**config.mk**
```make
export PLATFORM = ihp-sg13g2
export DESIGN_NAME = lt24_pixel_writer
export DESIGN_NICKNAME = d
export VERILOG_FILES = /design/src/rtl/lt24_pkg.sv /design/src/rtl/lt24_bus_cycle.sv /design/src/rtl/lt24_pixel_writer.sv
export SDC_FILE = /design/constraint.sdc
export NUM_CORES = 1
export LEC_CHECK = 0
export ABC_CLOCK_PERIOD_IN_PS = 1800
export BUFFER_PORTS_ARGS = -buffer_cell sg13g2_buf_4
export CAP_MARGIN = 30
export CORE_MARGIN = 25
export CORE_UTILIZATION = 60
export CTS_CLUSTER_DIAMETER = 120
export CTS_CLUSTER_SIZE = 8
export DETAILED_ROUTE_END_ITERATION = 10
export GPL_ROUTABILITY_DRIVEN = 0
export GPL_TIMING_DRIVEN = 0
export PLACE_DENSITY = 0.83
export SYNTH_ARGS = -nofsm -noshare
export SYNTH_HDL_FRONTEND = slang
export SYNTH_SLANG_ARGS = --single-unit
```
**constraint.sdc**
```tcl
create_clock -name clock -period 1.8 [get_ports clock]
set_input_delay 0.36 -clock clock [delete_from_list [all_inputs] [get_ports clock]]
set_output_delay 0.36 -clock clock [all_outputs]
set_load 0.02 [all_outputs]
```
**src/rtl/lt24_pkg.sv**
```systemverilog
// lt24_pkg: ILI9341 command codes, init ROM and writer state encoding
package lt24_pkg;
  localparam logic [7:0] CMD_SLPOUT = 8'h11;
  localparam logic [7:0] CMD_DISPON = 8'h29;
  localparam logic [7:0] CMD_CASET  = 8'h2A;
  localparam logic [7:0] CMD_PASET  = 8'h2B;
  localparam logic [7:0] CMD_RAMWR  = 8'h2C;
  localparam logic [7:0] CMD_MADCTL = 8'h36;
  localparam logic [7:0] CMD_COLMOD = 8'h3A;
  localparam int ROM_LEN = 6;
  typedef struct packed {
    logic        is_cmd;
    logic        delay_flag;
    logic [15:0] data;
  } rom_entry_t;
  typedef enum logic [2:0] {RST_LOW, RST_WAIT, INIT, IDLE, SETWIN, PIXEL, DROP} state_t;
  // sleep-out (then long wait), 16-bit colour, BGR order, display on
  function automatic rom_entry_t init_rom(input logic [2:0] i);
    case (i)
      3'd0:    return '{1'b1, 1'b1, {8'h00, CMD_SLPOUT}};
      3'd1:    return '{1'b1, 1'b0, {8'h00, CMD_COLMOD}};
      3'd2:    return '{1'b0, 1'b0, 16'h0055};
      3'd3:    return '{1'b1, 1'b0, {8'h00, CMD_MADCTL}};
      3'd4:    return '{1'b0, 1'b0, 16'h0008};
      default: return '{1'b1, 1'b0, {8'h00, CMD_DISPON}};
    endcase
  endfunction
endpackage

```
**src/rtl/lt24_bus_cycle.sv**
```systemverilog
// lt24_bus_cycle: one 8080-style write word, WRn low WR_LOW clocks then high WR_HIGH clocks
module lt24_bus_cycle #(
  parameter int WR_LOW  = 2,
  parameter int WR_HIGH = 2
) (
  input  logic        clock,
  input  logic        reset,
  input  logic        start,
  input  logic        rs_in,
  input  logic [15:0] data_in,
  output logic        wr_n,
  output logic        rs,
  output logic [15:0] d,
  output logic        busy,
  output logic        done
);
  localparam int CW = $clog2(WR_LOW + WR_HIGH + 1);
  localparam logic [CW-1:0] LAST = CW'(WR_LOW + WR_HIGH);
  logic [CW-1:0] cnt, cnt_n;
  assign busy  = cnt != '0;
  assign done  = cnt == LAST;
  assign cnt_n = (start && !busy) ? CW'(1) : (done || !busy) ? '0 : cnt + 1'b1;
  // phase counter; WRn registered from the next phase so the pin never glitches
  always_ff @(posedge clock) begin
    if (reset) begin
      cnt  <= '0;
      wr_n <= 1'b1;
      rs   <= 1'b1;
      d    <= '0;
    end else begin
      cnt  <= cnt_n;
      wr_n <= !(cnt_n != '0 && cnt_n <= CW'(WR_LOW));
      if (start && !busy) begin
        rs <= rs_in;
        d  <= data_in;
      end
    end
  end
endmodule

```
**src/rtl/lt24_pixel_writer.sv**
```systemverilog
// lt24_pixel_writer: pixel handshake to LT24 write bus; LT24_FRAME_PULSE_EN adds frameDone
module lt24_pixel_writer
  import lt24_pkg::*;
#(
  parameter int WIDTH        = 240,
  parameter int HEIGHT       = 320,
  parameter int WR_LOW       = 2,
  parameter int WR_HIGH      = 2,
  parameter int RST_CYCLES   = 500,
  parameter int SLEEP_CYCLES = 6000000
) (
  input  logic        clock,
  input  logic        reset,
  input  logic [7:0]  xAddr,
  input  logic [8:0]  yAddr,
  input  logic [15:0] pixelData,
  input  logic        pixelWrite,
  output logic        pixelReady,
  output logic        initDone,
  output logic        LT24_CSn,
  output logic        LT24_WRn,
  output logic        LT24_RDn,
  output logic        LT24_RS,
  output logic        LT24_RESETn,
  output logic [15:0] LT24_D,
  output logic        LT24_LCD_ON
`ifdef LT24_FRAME_PULSE_EN
  , output logic      frameDone
`endif
);
  localparam int DW = $clog2((RST_CYCLES > SLEEP_CYCLES ? RST_CYCLES : SLEEP_CYCLES) + 1);
  localparam logic [7:0]  X_LAST = 8'(WIDTH - 1);
  localparam logic [8:0]  Y_LAST = 9'(HEIGHT - 1);
  localparam logic [8:0]  X_LIM  = 9'(WIDTH);
  localparam logic [9:0]  Y_LIM  = 10'(HEIGHT);
  localparam logic [15:0] W_END  = 16'(WIDTH - 1);
  localparam logic [15:0] H_HI   = 16'((HEIGHT - 1) >> 8);
  localparam logic [15:0] H_LO   = 16'((HEIGHT - 1) & 255);
  state_t      state, state_n, dest;
  logic [DW-1:0] dly;
  logic [2:0]  ri;
  logic [3:0]  wi;
  logic [7:0]  cx, px;
  logic [8:0]  cy, py;
  logic [15:0] cd, bus_d;
  logic [16:0] win;
  logic        valid, up, start, bus_rs, busy, done, accept, oor, hit;
  rom_entry_t  rom;
  assign rom         = init_rom(ri);
  assign pixelReady  = state == IDLE || (state == PIXEL && done);
  assign accept      = pixelWrite && pixelReady;
  assign oor         = {1'b0, xAddr} >= X_LIM || {1'b0, yAddr} >= Y_LIM;
  assign hit         = valid && xAddr == px && yAddr == py;
  assign dest        = oor ? DROP : hit ? PIXEL : SETWIN;
  assign initDone    = up;
  assign LT24_LCD_ON = up;
  assign LT24_RDn    = 1'b1;
  lt24_bus_cycle #(.WR_LOW(WR_LOW), .WR_HIGH(WR_HIGH)) u_bus (
    .clock(clock), .reset(reset), .start(start), .rs_in(bus_rs), .data_in(bus_d),
    .wr_n(LT24_WRn), .rs(LT24_RS), .d(LT24_D), .busy(busy), .done(done)
  );
  // column/page window words, selected by the window word counter
  always_comb begin
    win = {1'b0, 8'h00, CMD_RAMWR};
    case (wi)
      4'd0:       win = {1'b0, 8'h00, CMD_CASET};
      4'd1, 4'd3: win = {1'b1, 16'h0000};
      4'd2:       win = {1'b1, 8'h00, cx};
      4'd4:       win = {1'b1, W_END};
      4'd5:       win = {1'b0, 8'h00, CMD_PASET};
      4'd6:       win = {1'b1, 15'h0000, cy[8]};
      4'd7:       win = {1'b1, 8'h00, cy[7:0]};
      4'd8:       win = {1'b1, H_HI};
      4'd9:       win = {1'b1, H_LO};
      default:    ;
    endcase
  end
  // next state and bus request; a pixel may be accepted in the final cycle of a data word
  always_comb begin
    state_n = state;
    start   = 1'b0;
    bus_rs  = 1'b1;
    bus_d   = cd;
    case (state)
      RST_LOW:  state_n = dly == '0 ? RST_WAIT : RST_LOW;
      RST_WAIT: state_n = dly == '0 ? INIT : RST_WAIT;
      INIT: begin
        start   = dly == '0;
        bus_rs  = !rom.is_cmd;
        bus_d   = rom.data;
        state_n = (done && ri == 3'(ROM_LEN - 1)) ? IDLE : INIT;
      end
      IDLE: state_n = accept ? dest : IDLE;
      SETWIN: begin
        start           = 1'b1;
        {bus_rs, bus_d} = win;
        state_n         = (done && wi == 4'd10) ? PIXEL : SETWIN;
      end
      PIXEL: begin
        start   = 1'b1;
        state_n = done ? (accept ? dest : IDLE) : PIXEL;
      end
      default: state_n = IDLE;
    endcase
  end
  // state, delays, ROM/window counters, captured pixel, raster prediction and pin levels
  always_ff @(posedge clock) begin
    if (reset) begin
      state       <= RST_LOW;
      dly         <= DW'(RST_CYCLES - 1);
      ri          <= '0;
      wi          <= '0;
      valid       <= 1'b0;
      cx          <= '0;
      cy          <= '0;
      cd          <= '0;
      px          <= '0;
      py          <= '0;
      up          <= 1'b0;
      LT24_CSn    <= 1'b1;
      LT24_RESETn <= 1'b0;
    end else begin
      state       <= state_n;
      dly         <= (state == RST_LOW && dly == '0) ? DW'(SLEEP_CYCLES - 1) :
                     (state == INIT && done && rom.delay_flag) ? DW'(SLEEP_CYCLES) :
                     dly != '0 ? dly - 1'b1 : dly;
      ri          <= (state == INIT && done) ? ri + 1'b1 : ri;
      wi          <= (state == SETWIN && done) ? (wi == 4'd10 ? 4'd0 : wi + 1'b1) : wi;
      up          <= up || state_n == IDLE;
      LT24_CSn    <= state_n == RST_LOW || state_n == RST_WAIT;
      LT24_RESETn <= state_n != RST_LOW;
      if (accept) begin
        cx <= xAddr;
        cy <= yAddr;
        cd <= pixelData;
      end
      if (state == PIXEL && start && !busy) begin
        valid <= 1'b1;
        px    <= cx == X_LAST ? '0 : cx + 1'b1;
        py    <= cx == X_LAST ? (cy == Y_LAST ? '0 : cy + 1'b1) : cy;
      end
    end
  end
`ifdef LT24_FRAME_PULSE_EN
  logic wr_q;
  assign frameDone = state == PIXEL && cx == X_LAST && cy == Y_LAST && LT24_WRn && !wr_q;
  // previous WRn level, to spot the rising edge that latches the last pixel
  always_ff @(posedge clock) begin
    if (reset) wr_q <= 1'b1;
    else wr_q <= LT24_WRn;
  end
`endif
endmodule

```
==> results.cfg, run 1 <==
[finish]
n_antenna_cell = 0
final_nets = 981
fillers = 809
drive_gt1_share_pct = 12.9
final_cell_mix = 110 x nand2_1, 109 x tiehi, 108 x dfrbpq_1
final_util_pct = 75.2
syn_to_final_growth_pct = 22.3
final_common_cell = nand2_1
final_cell_area_mm2 = 0.0134
final_cells = 947

[clocking]
cts_hold_buf = 0
clock-root-buffer = buf_4
clk_latency_ps = 340
cts.path.max_buffers = 2
cts_tree = done
numCtsBuffers = 17
htreeDepth = 4
clkTransAtPathRegs_ps = 40
cts.sinks = 108

[flow_run]
max_cap_violations = 0

[floorplanning]
tapCellCount = 0
fp-row-count = 35
die_y_um = 185
coreArea_mm2 = 0.0178
initial_utilization_pct = 61.5
die_x_um = 185
fp.dieArea_mm2 = 0.0342
io_pins = 60

[grt]
grt_pass1_wl_mm = 37.4
grt_pass1_vias = 5680
grt_max_degree = 17
grt_usage_pct = 9.51
grt_overflow = 0
antenna_found_initial = 0

[detailed_routing]
vias = 5683
drtIter0Drc = 401
vias_per_cell = 6.00
dr.pass1.iters = 4
drc_errors = 0
wire_per_inst_um = 24.9
ant_nets = 0
finalWirelength_mm = 23.6

[setup_path]
path_depth = 6
arrival_ps = 1340
crit_fanout = 8
path_delay_family = simple AND/OR/NAND/NOR gates
end_kind = output port
regToRegStartpoint = state[2]
reg2reg_depth = 11
startpoint_type = flip-flop
slowest_delay_ps = 190
slowest_stage = nand4_1
path_class = reg2out
crit_required_ps = 1440
crit_start = state[2]
path_cells = buf_2, buf_1, nor2b_2, nand4_1, nand2_2, buf_4
crit_buf_inv = 3

[sta]
post-route-min-period_ps = 1700
whs_ps = 187
postLayoutSetupSlackWorst_ps = 99.9
drv_fanout = 1
hold_violations = 0
finalSetupViolCount = 0
fmax_mhz = 588
fin_tns_setup_ps = 0
worstMarginPinSlew_ps = 342
fin_skew_ps = 10.2
maxSlewHeadroom_pct = 86.4
maxSlewViolCount = 0
period_share_pct = 94.4

[synth]
avgSynthCellArea_um2 = 15.3
synthCells = 713
synth_area_leaders = dfrbpq_1 48%, nand2_1 7.4%, a21oi_1 7.4%, nor2_1 4.3%, xor2_1 4.1%
yosysTopAreaCellShare_pct = 48.4
yosys_warnings = 1
ys_seq_elements = 108
synth.distinct_cells = 34
synth-main-ff-cell = dfrbpq_1
synth_top_area_cell = dfrbpq_1
synth_area_mm2 = 0.0109
yosysSeqAreaShare_pct = 48.4

[worst_hold_path]
hold_path_class = in2reg
hold_depth = 3
worstHoldStart = pixelData[12]

[outcome]
outcome = complete, but fails checks
violations = max-fanout violations

[pwr]
ir_drop_mv = 7.52
p_leak_nw = 348
p_total_mw = 4.64
power.density_mw_per_mm2 = 347

[placed_design]
dp_cells = 916
port_buffers = 57
place_ws_ps = -151
dp_hpwl_mm = 18.8
placed_area_mm2 = 0.0128
==> path summary, 6_finish.rpt <==
path                                   end  slack, ps
worst max-delay path            pixelReady        100
worst min-delay path                cd[12]        190
worst max register to register       px[7]        130
worst min register to register       valid        290
==> Yosys cell counts (13+ instances only) <==
cell type and number:
nor2_1 65, nand4_1 13, xor2_1 31, buf_1 38, nand3_1 20, nand2b_1 19
nor3_1 30, a21oi_1 89, nand2_1 112, dfrbpq_1 108, o21ai_1 43, buf_2 14
inv_1 18, and2_1 13
==> worst reg2reg max path: stages (launching register included) <==
cell      delay [ps]
dfrbpq_1         170
buf_2             80
buf_1            160
nand2b_1          80
buf_1            150
nor3_2           150
buf_1            150
buf_2            160
buf_2            130
buf_2            150
nor2_1            50
nor3_1           100
==> sequential cells by signal, summed over array words and instances, names as in the netlist, 4 cells and up <==
signal   count
py           9
px           8
u_bus.d     16
dly         23
cx           8
wi           4
cy           9
cd          16
==> power by group <==
part / internal [mW] / switching [mW]
Clock: 0.678 / 0.583
Sequential: 3.22 / 0.00551
Combinational: 0.0587 / 0.0901
Total: 3.96 / 0.678
==> final cells by class <==
class                      count  area, µm²  share of cell area [%]
inverter                      18       98.0                   0.733
buffer                        59        541                    4.04
sequential                   108       5290                    39.6
clock inverter                 4       21.8                   0.163
clock buffer                  17        392                    2.93
timing repair buffer         105       1210                    9.07
tie                          109        791                    5.92
multi-input combinational    527       5020                    37.6
==> timing repair <==
item | 4_1_cts | 5_1_grt
gates resized for setup | 6 | 9
setup endpoints to repair | 35 | 51
pin swaps | 1 | 3
setup buffers | 2 | 8
==> cells by family (layout without fill, tap and decap cells) <==
family,count (synthesis),count (layout),share of synthesized area [%]
AND/OR/NAND/NOR,325,325,25.8
flip-flops,108,108,48.4
XOR/XNOR,42,42,5.58
buffers and inverters,77,203,5.84
AO/OA/AOI/OAI,158,158,14.0
multiplexers,2,2,0.332
other,1,109,0.0664
==> metal layers <==
metal | share of wire, % | wire (µm) | GRT usage, %
Metal2 | 50 | 11700 | 23.7
Metal3 | 44 | 10500 | 15.1
Metal4 | 5.9 | 1390 | 0.225
Metal5 | 0.038 | 9 | 0
No activity file was read; power rests on OpenSTA's default activity.
==> run 2: changes to the inputs <==
--- a/config.mk
+++ b/config.mk
@@ -18,4 +18,5 @@
 export PLACE_DENSITY = 0.83
 export SYNTH_ARGS = -nofsm -noshare
 export SYNTH_HDL_FRONTEND = slang
+export SYNTH_HIERARCHICAL = 1
 export SYNTH_SLANG_ARGS = --single-unit
==> run 2 against run 1 <==
The run still ends with max-fanout violations unresolved. Routed wire length is 2.8% lower. Critical path depth is 5 higher. Non-clock buffer count is 11 lower. Global-route usage is 0.47 points lower. Core utilization hardly changed. Clock-buffer cell count stayed put.
==> results.cfg, run 2 <==
[outcome]
outcome = complete, but fails checks
violations = max-fanout violations

[pwr]
clkPwrFrac_pct = 27.1
ir_drop_mv = 3.39
p_leak_nw = 353
seqPwrFrac_pct = 69.8
p_total_mw = 4.63
p_int_mw = 3.96
power_switching_uw = 668
power.density_mw_per_mm2 = 345
p_sw_share_pct = 14.4
power_frac_comb_pct = 3.2

[detailed_routing]
finalWirelength_mm = 22.9
dr.pass1.iters = 5
vias_per_cell = 5.95
wire_per_inst_um = 24.5
drtIter0Drc = 390
vias = 5574
drc_errors = 0
ant_nets = 0

[floorplanning]
coreArea_mm2 = 0.0178
fp.dieArea_mm2 = 0.0345
die_x_um = 186
tapCellCount = 0
initial_utilization_pct = 62.0
io_pins = 60
die_y_um = 186
fp-row-count = 35

[clocking]
numCtsBuffers = 17
htreeDepth = 4
clock-root-buffer = buf_4
clk_latency_ps = 340
clkTransAtPathRegs_ps = 40
cts.sinks = 108
cts_tree = done
cts.path.max_buffers = 2

[finish]
largest_register_ffs = 23
reg_top3 = dly x23, cd x16, u_bus/d x16
syn_to_final_growth_pct = 21.2
final_util_pct = 75.1
final_common_cell = tiehi
final_nets = 971
top_register = dly
final_cell_mix = 109 x tiehi, 106 x dfrbpq_1, 91 x nand2_1
n_antenna_cell = 0
drive_gt1_share_pct = 12.4

[placed_design]
port_buffers = 56
dp_hpwl_mm = 18.3

[synth]
avgSynthCellArea_um2 = 15.5
synth_top_area_cell = dfrbpq_1
synth_common_cells = 108 x dfrbpq_1, 93 x nand2_1, 86 x a21oi_1
yosys_warnings = 4
synth.most_common_cell = dfrbpq_1
synth_area_leaders = dfrbpq_1 48%, a21oi_1 7.1%, nand2_1 6.1%, nor2_1 4.0%, o21ai_1 3.9%
synthCells = 716
yosysSeqAreaShare_pct = 47.8
synth_area_mm2 = 0.0111
yosysTopAreaCellShare_pct = 47.8
ys_seq_elements = 108
synth.distinct_cells = 35
synth-main-ff-cell = dfrbpq_1

[grt]
grt_usage_pct = 9.04
grt_pass1_vias = 5449
grt_pass1_wl_mm = 35.7
grt_overflow = 0
grt_max_degree = 17
antenna_found_initial = 0

[sta]
fmax_mhz = 578
worstMarginPinSlew_ps = 384
post-route-min-period_ps = 1730
drv_fanout = 1
fin_skew_ps = 4.84
maxSlewHeadroom_pct = 84.7
finalSetupViolCount = 0
period_share_pct = 96.1
maxSlewViolCount = 0
fin_tns_setup_ps = 0
hold_violations = 0
whs_ps = 188

[setup_path]
arrival_ps = 1950
crit_fanout = 8
crit_required_ps = 2020
startpoint_type = flip-flop
path_class = reg2reg
end_kind = flip-flop

[flow_run]
max_cap_violations = 0

[worst_hold_path]
hold_path_class = in2reg
-- run 2: power by group through the flow --
stage	Sequential, mW	Clock [mW]	Combinational (mW)
finish	3.23	1.25	0.147
CTS	3.23	1.28	0.141
floorplan	3.26	0	0.0684
global placement	3.26	0	0.131
global route	3.22	1.36	0.162
detailed placement	3.26	0	0.141
-- run 2: worst paths after layout --
path / from / to / slack, ps / cells after the start
max: dly[15] / u_bus/d[1] / 70 / 11
min reg2reg: cd[9] / cd[9] / 300 / 2
min: pixelData[6] / cd[6] / 190 / 3
max reg2reg: dly[15] / u_bus/d[1] / 70 / 11
-- run 2: metal layers --
metal | vias up | GRT usage [%] | wire, µm
Metal1 | 2826 | - | -
Metal2 | 2508 | 24.2 | 12500
Metal3 | 238 | 13.0 | 9250
Metal4 | 2 | 0.276 | 1230
Metal5 | - | 0 | 1
-- run 2: critical path, cell delays in order, from the launching register on --
cell	delay (ps)
dfrbpq_1	220
nor4_1	160
and4_1	190
buf_1	90
buf_4	120
nand2_2	70
o21ai_1	150
and2_2	160
buf_8	90
buf_16	70
buf_4	110
mux2_1	170
-- run 2: kinds of logic after synthesis --
group | share of synthesized area, %
AOI/OAI and AO/OA | 13.6
muxes | 3.40
other | 0.131
buffers and inverters | 5.38
DFF | 47.8
xor gates and xnor gates | 5.12
and+or+nand+nor | 24.6
-- run 2: cell type report --
type	count	area (µm²)
multi-input combinational	531	5210
timing repair buffer	94	1110
fill	800	4440
buffer	59	506
sequential	108	5290
inverter	15	81.6
tie	109	791
clock buffer	17	392
clock inverter	4	21.8
-- run 2: through the flow --
stage | setup WS (ps) | instances | cell area (µm²)
floorplan | 283 | 823 | 11800
global placement | -83.7 | 879 | 12700
detailed placement | -431 | 911 | 12900
CTS | 11.9 | 934 | 13300
global route | -14.6 | 937 | 13400
finish | 70.8 | 937 | 13400
-- run 2: repair_timing --
| item | 4_1_cts | 5_1_grt |
|---|---|---|
| hold buffers | 0 | 0 |
| endpoints found under the setup margin | 42 | 36 |
| gates resized for setup | 7 | 13 |
| pin swaps | 3 | 5 |
| setup buffers | 2 | 4 |
| hold endpoints to repair | 0 | 0 |
==> run 3: changes to the inputs <==
--- a/config.mk
+++ b/config.mk
@@ -10,6 +10,7 @@
 export CAP_MARGIN = 30
 export CORE_MARGIN = 25
 export CORE_UTILIZATION = 60
+export CTS_BUF_LIST = sg13g2_buf_4 sg13g2_buf_8 sg13g2_buf_16
 export CTS_CLUSTER_DIAMETER = 120
 export CTS_CLUSTER_SIZE = 8
 export DETAILED_ROUTE_END_ITERATION = 10
==> run 3 against run 2 <==
The flow still finishes with violations (max-fanout violations). First-iteration DRC count increased by 22%. Worst hold slack got worse by 120 ps. Cell count increased by 0.53%. Sequential power about the same. Critical path type unchanged.
==> results.cfg, run 3 (synthesized netlist as in run 2, its figures left out) <==
[outcome]
outcome = complete, but fails checks
violations = max-fanout violations

[sta]
maxSlewViolCount = 0
finalSetupViolCount = 0
fin_skew_ps = 5.41
worstMarginPinSlew_ps = 378
fmax_mhz = 581
drv_fanout = 1
period_share_pct = 95.7
hold_violations = 0
whs_ps = 69.9
fin_tns_setup_ps = 0
maxSlewHeadroom_pct = 84.9
post-route-min-period_ps = 1720

[detailed_routing]
wl_metal3_mm = 9.38
drc_errors = 0
dr.pass1.iters = 5
ant_nets = 0
drtIter0Drc = 477
finalWirelength_mm = 23.6
metal2Wirelength_mm = 12.9
vias = 5629
vias_per_cell = 5.98
wire_per_inst_um = 25.0
metal4WireLength_mm = 1.28

[clocking]
clock-root-buffer = buf_4
numCtsBuffers = 17
cts_tree = done
clkTransAtPathRegs_ps = 40
cts.path.max_buffers = 2
htreeDepth = 4
cts_hold_buf = 0
cts.sinks = 108
clk_latency_ps = 460

[grt]
grt_usage_pct = 9.24
grt-busiest-layer = Metal2
grt_overflow = 0
grt_max_degree = 17
grt_pass1_wl_mm = 36.4
use_metal2_pct = 24.8
antenna_found_initial = 0
grt_pass1_vias = 5492
grt_use_metal4_pct = 0.263
use_metal3_pct = 13.2

[setup_path]
path_cells = nor4_2, and4_1, buf_1, buf_4, nand2_2, o21ai_1, and2_2, buf_8, buf_16, buf_4, mux2_1
slowest_delay_ps = 220
crit_required_ps = 2140
crit_path_frequent_cell = buf_4
arrival_ps = 2060
startpoint_type = flip-flop
slowest_stage = dfrbpq_1
path_class = reg2reg
end_kind = flip-flop
crit_fanout = 8

[pwr]
ir_drop_mv = 4.74
power.density_mw_per_mm2 = 393
seqPwrFrac_pct = 59.4
power_frac_comb_pct = 2.7
p_leak_nw = 343
clkPwrFrac_pct = 37.8
p_sw_share_pct = 14.5
p_total_mw = 5.43
power_switching_uw = 786
p_int_mw = 4.64

[finish]
n_antenna_cell = 0
final_util_pct = 77.5
syn_to_final_growth_pct = 25.0
final_nets = 976
top_register = dly
final_common_cell = tiehi
reg_top3 = dly x23, cd x16, u_bus/d x16
drive_gt1_share_pct = 12.5
largest_register_ffs = 23
final_cell_mix = 109 x tiehi, 105 x dfrbpq_1, 91 x nand2_1
final_cells = 942

[worst_hold_path]
hold_path_class = in2reg

[placed_design]
dp_cells = 911
port_buffers = 56
dp_hpwl_mm = 18.3

[floorplanning]
die_x_um = 186
fp.dieArea_mm2 = 0.0345
fp-row-count = 35
io_pins = 60
die_y_um = 186
initial_utilization_pct = 62.0
tapCellCount = 0
coreArea_mm2 = 0.0178

[flow_run]
max_cap_violations = 0
## run 3: cell count changes in the layout (fill, tap and decap cells not counted)
cell,change
dfrbpq_1,-1
dfrbpq_2,+1
buf_2,-1
buf_8,-15
buf_1,+5
nor4_2,+1
and2_2,-1
and2_1,+1
nor4_1,-1
buf_16,+16
nor3_2,+1
nor3_1,-1
## run 3: power groups by stage
| stage | sequential, mW | clock, mW | combinational (mW) |
|---|---|---|---|
| final | 3.23 | 2.05 | 0.148 |
| after global routing | 3.23 | 2.16 | 0.164 |
| after CTS | 3.23 | 2.08 | 0.142 |
| after detailed placement | 3.26 | 0 | 0.141 |
| after global placement | 3.26 | 0 | 0.131 |
| after floorplan | 3.26 | 0 | 0.0684 |
## run 3: worst max-delay path, delay by kind of cell, from the launching register on
family,cells,cell delay (ps)
flip-flops,1,220
AO/OA/AOI/OAI,1,160
AND/OR/NAND/NOR,4,560
buffers and inverters,5,490
multiplexers,1,170
## run 3: timing repair
action | CTS | global route
resized for setup | 7 | 17
endpoints found under the setup margin | 42 | 35
pin swaps | 4 | 4
setup buffers | 3 | 8
## run 3: worst paths after layout
path                      from         end  slack [ps]  cells past startpoint
setup reg to reg       dly[18]  u_bus/d[1]          80                     11
hold / removal    pixelData[6]       cd[6]          70                      3
setup / recovery       dly[18]  u_bus/d[1]          80                     11
hold reg to reg          cd[9]       cd[9]         300                      2
## run 3: per-layer routing
| layer | up-vias | share of wire, % |
|---|---|---|
| Metal3 | 223 | 40 |
| Metal4 | 0 | 5.4 |
| Metal2 | 2566 | 55 |
| Metal1 | 2840 | - |
| Metal5 | - | 0 |
## run 3: metrics by stage
| stage | area, µm² | worst slack [ps] |
|---|---|---|
| 2_1_floorplan | 11800 | 283 |
| 3_3_place_gp | 12700 | -83.7 |
| 3_5_place_dp | 12900 | -431 |
| 4_1_cts | 13700 | 0.223 |
| 5_1_grt | 13800 | -4.00 |
| 6_report | 13800 | 78.2 |
## run 3: cell type report
cell class,count,area (µm²)
multi-input combinational,531,5230
clock inverter,4,21.8
timing repair buffer,99,1160
tie,109,791
fill,747,4020
inverter,15,81.6
clock buffer,17,740
buffer,59,508
sequential,108,5300
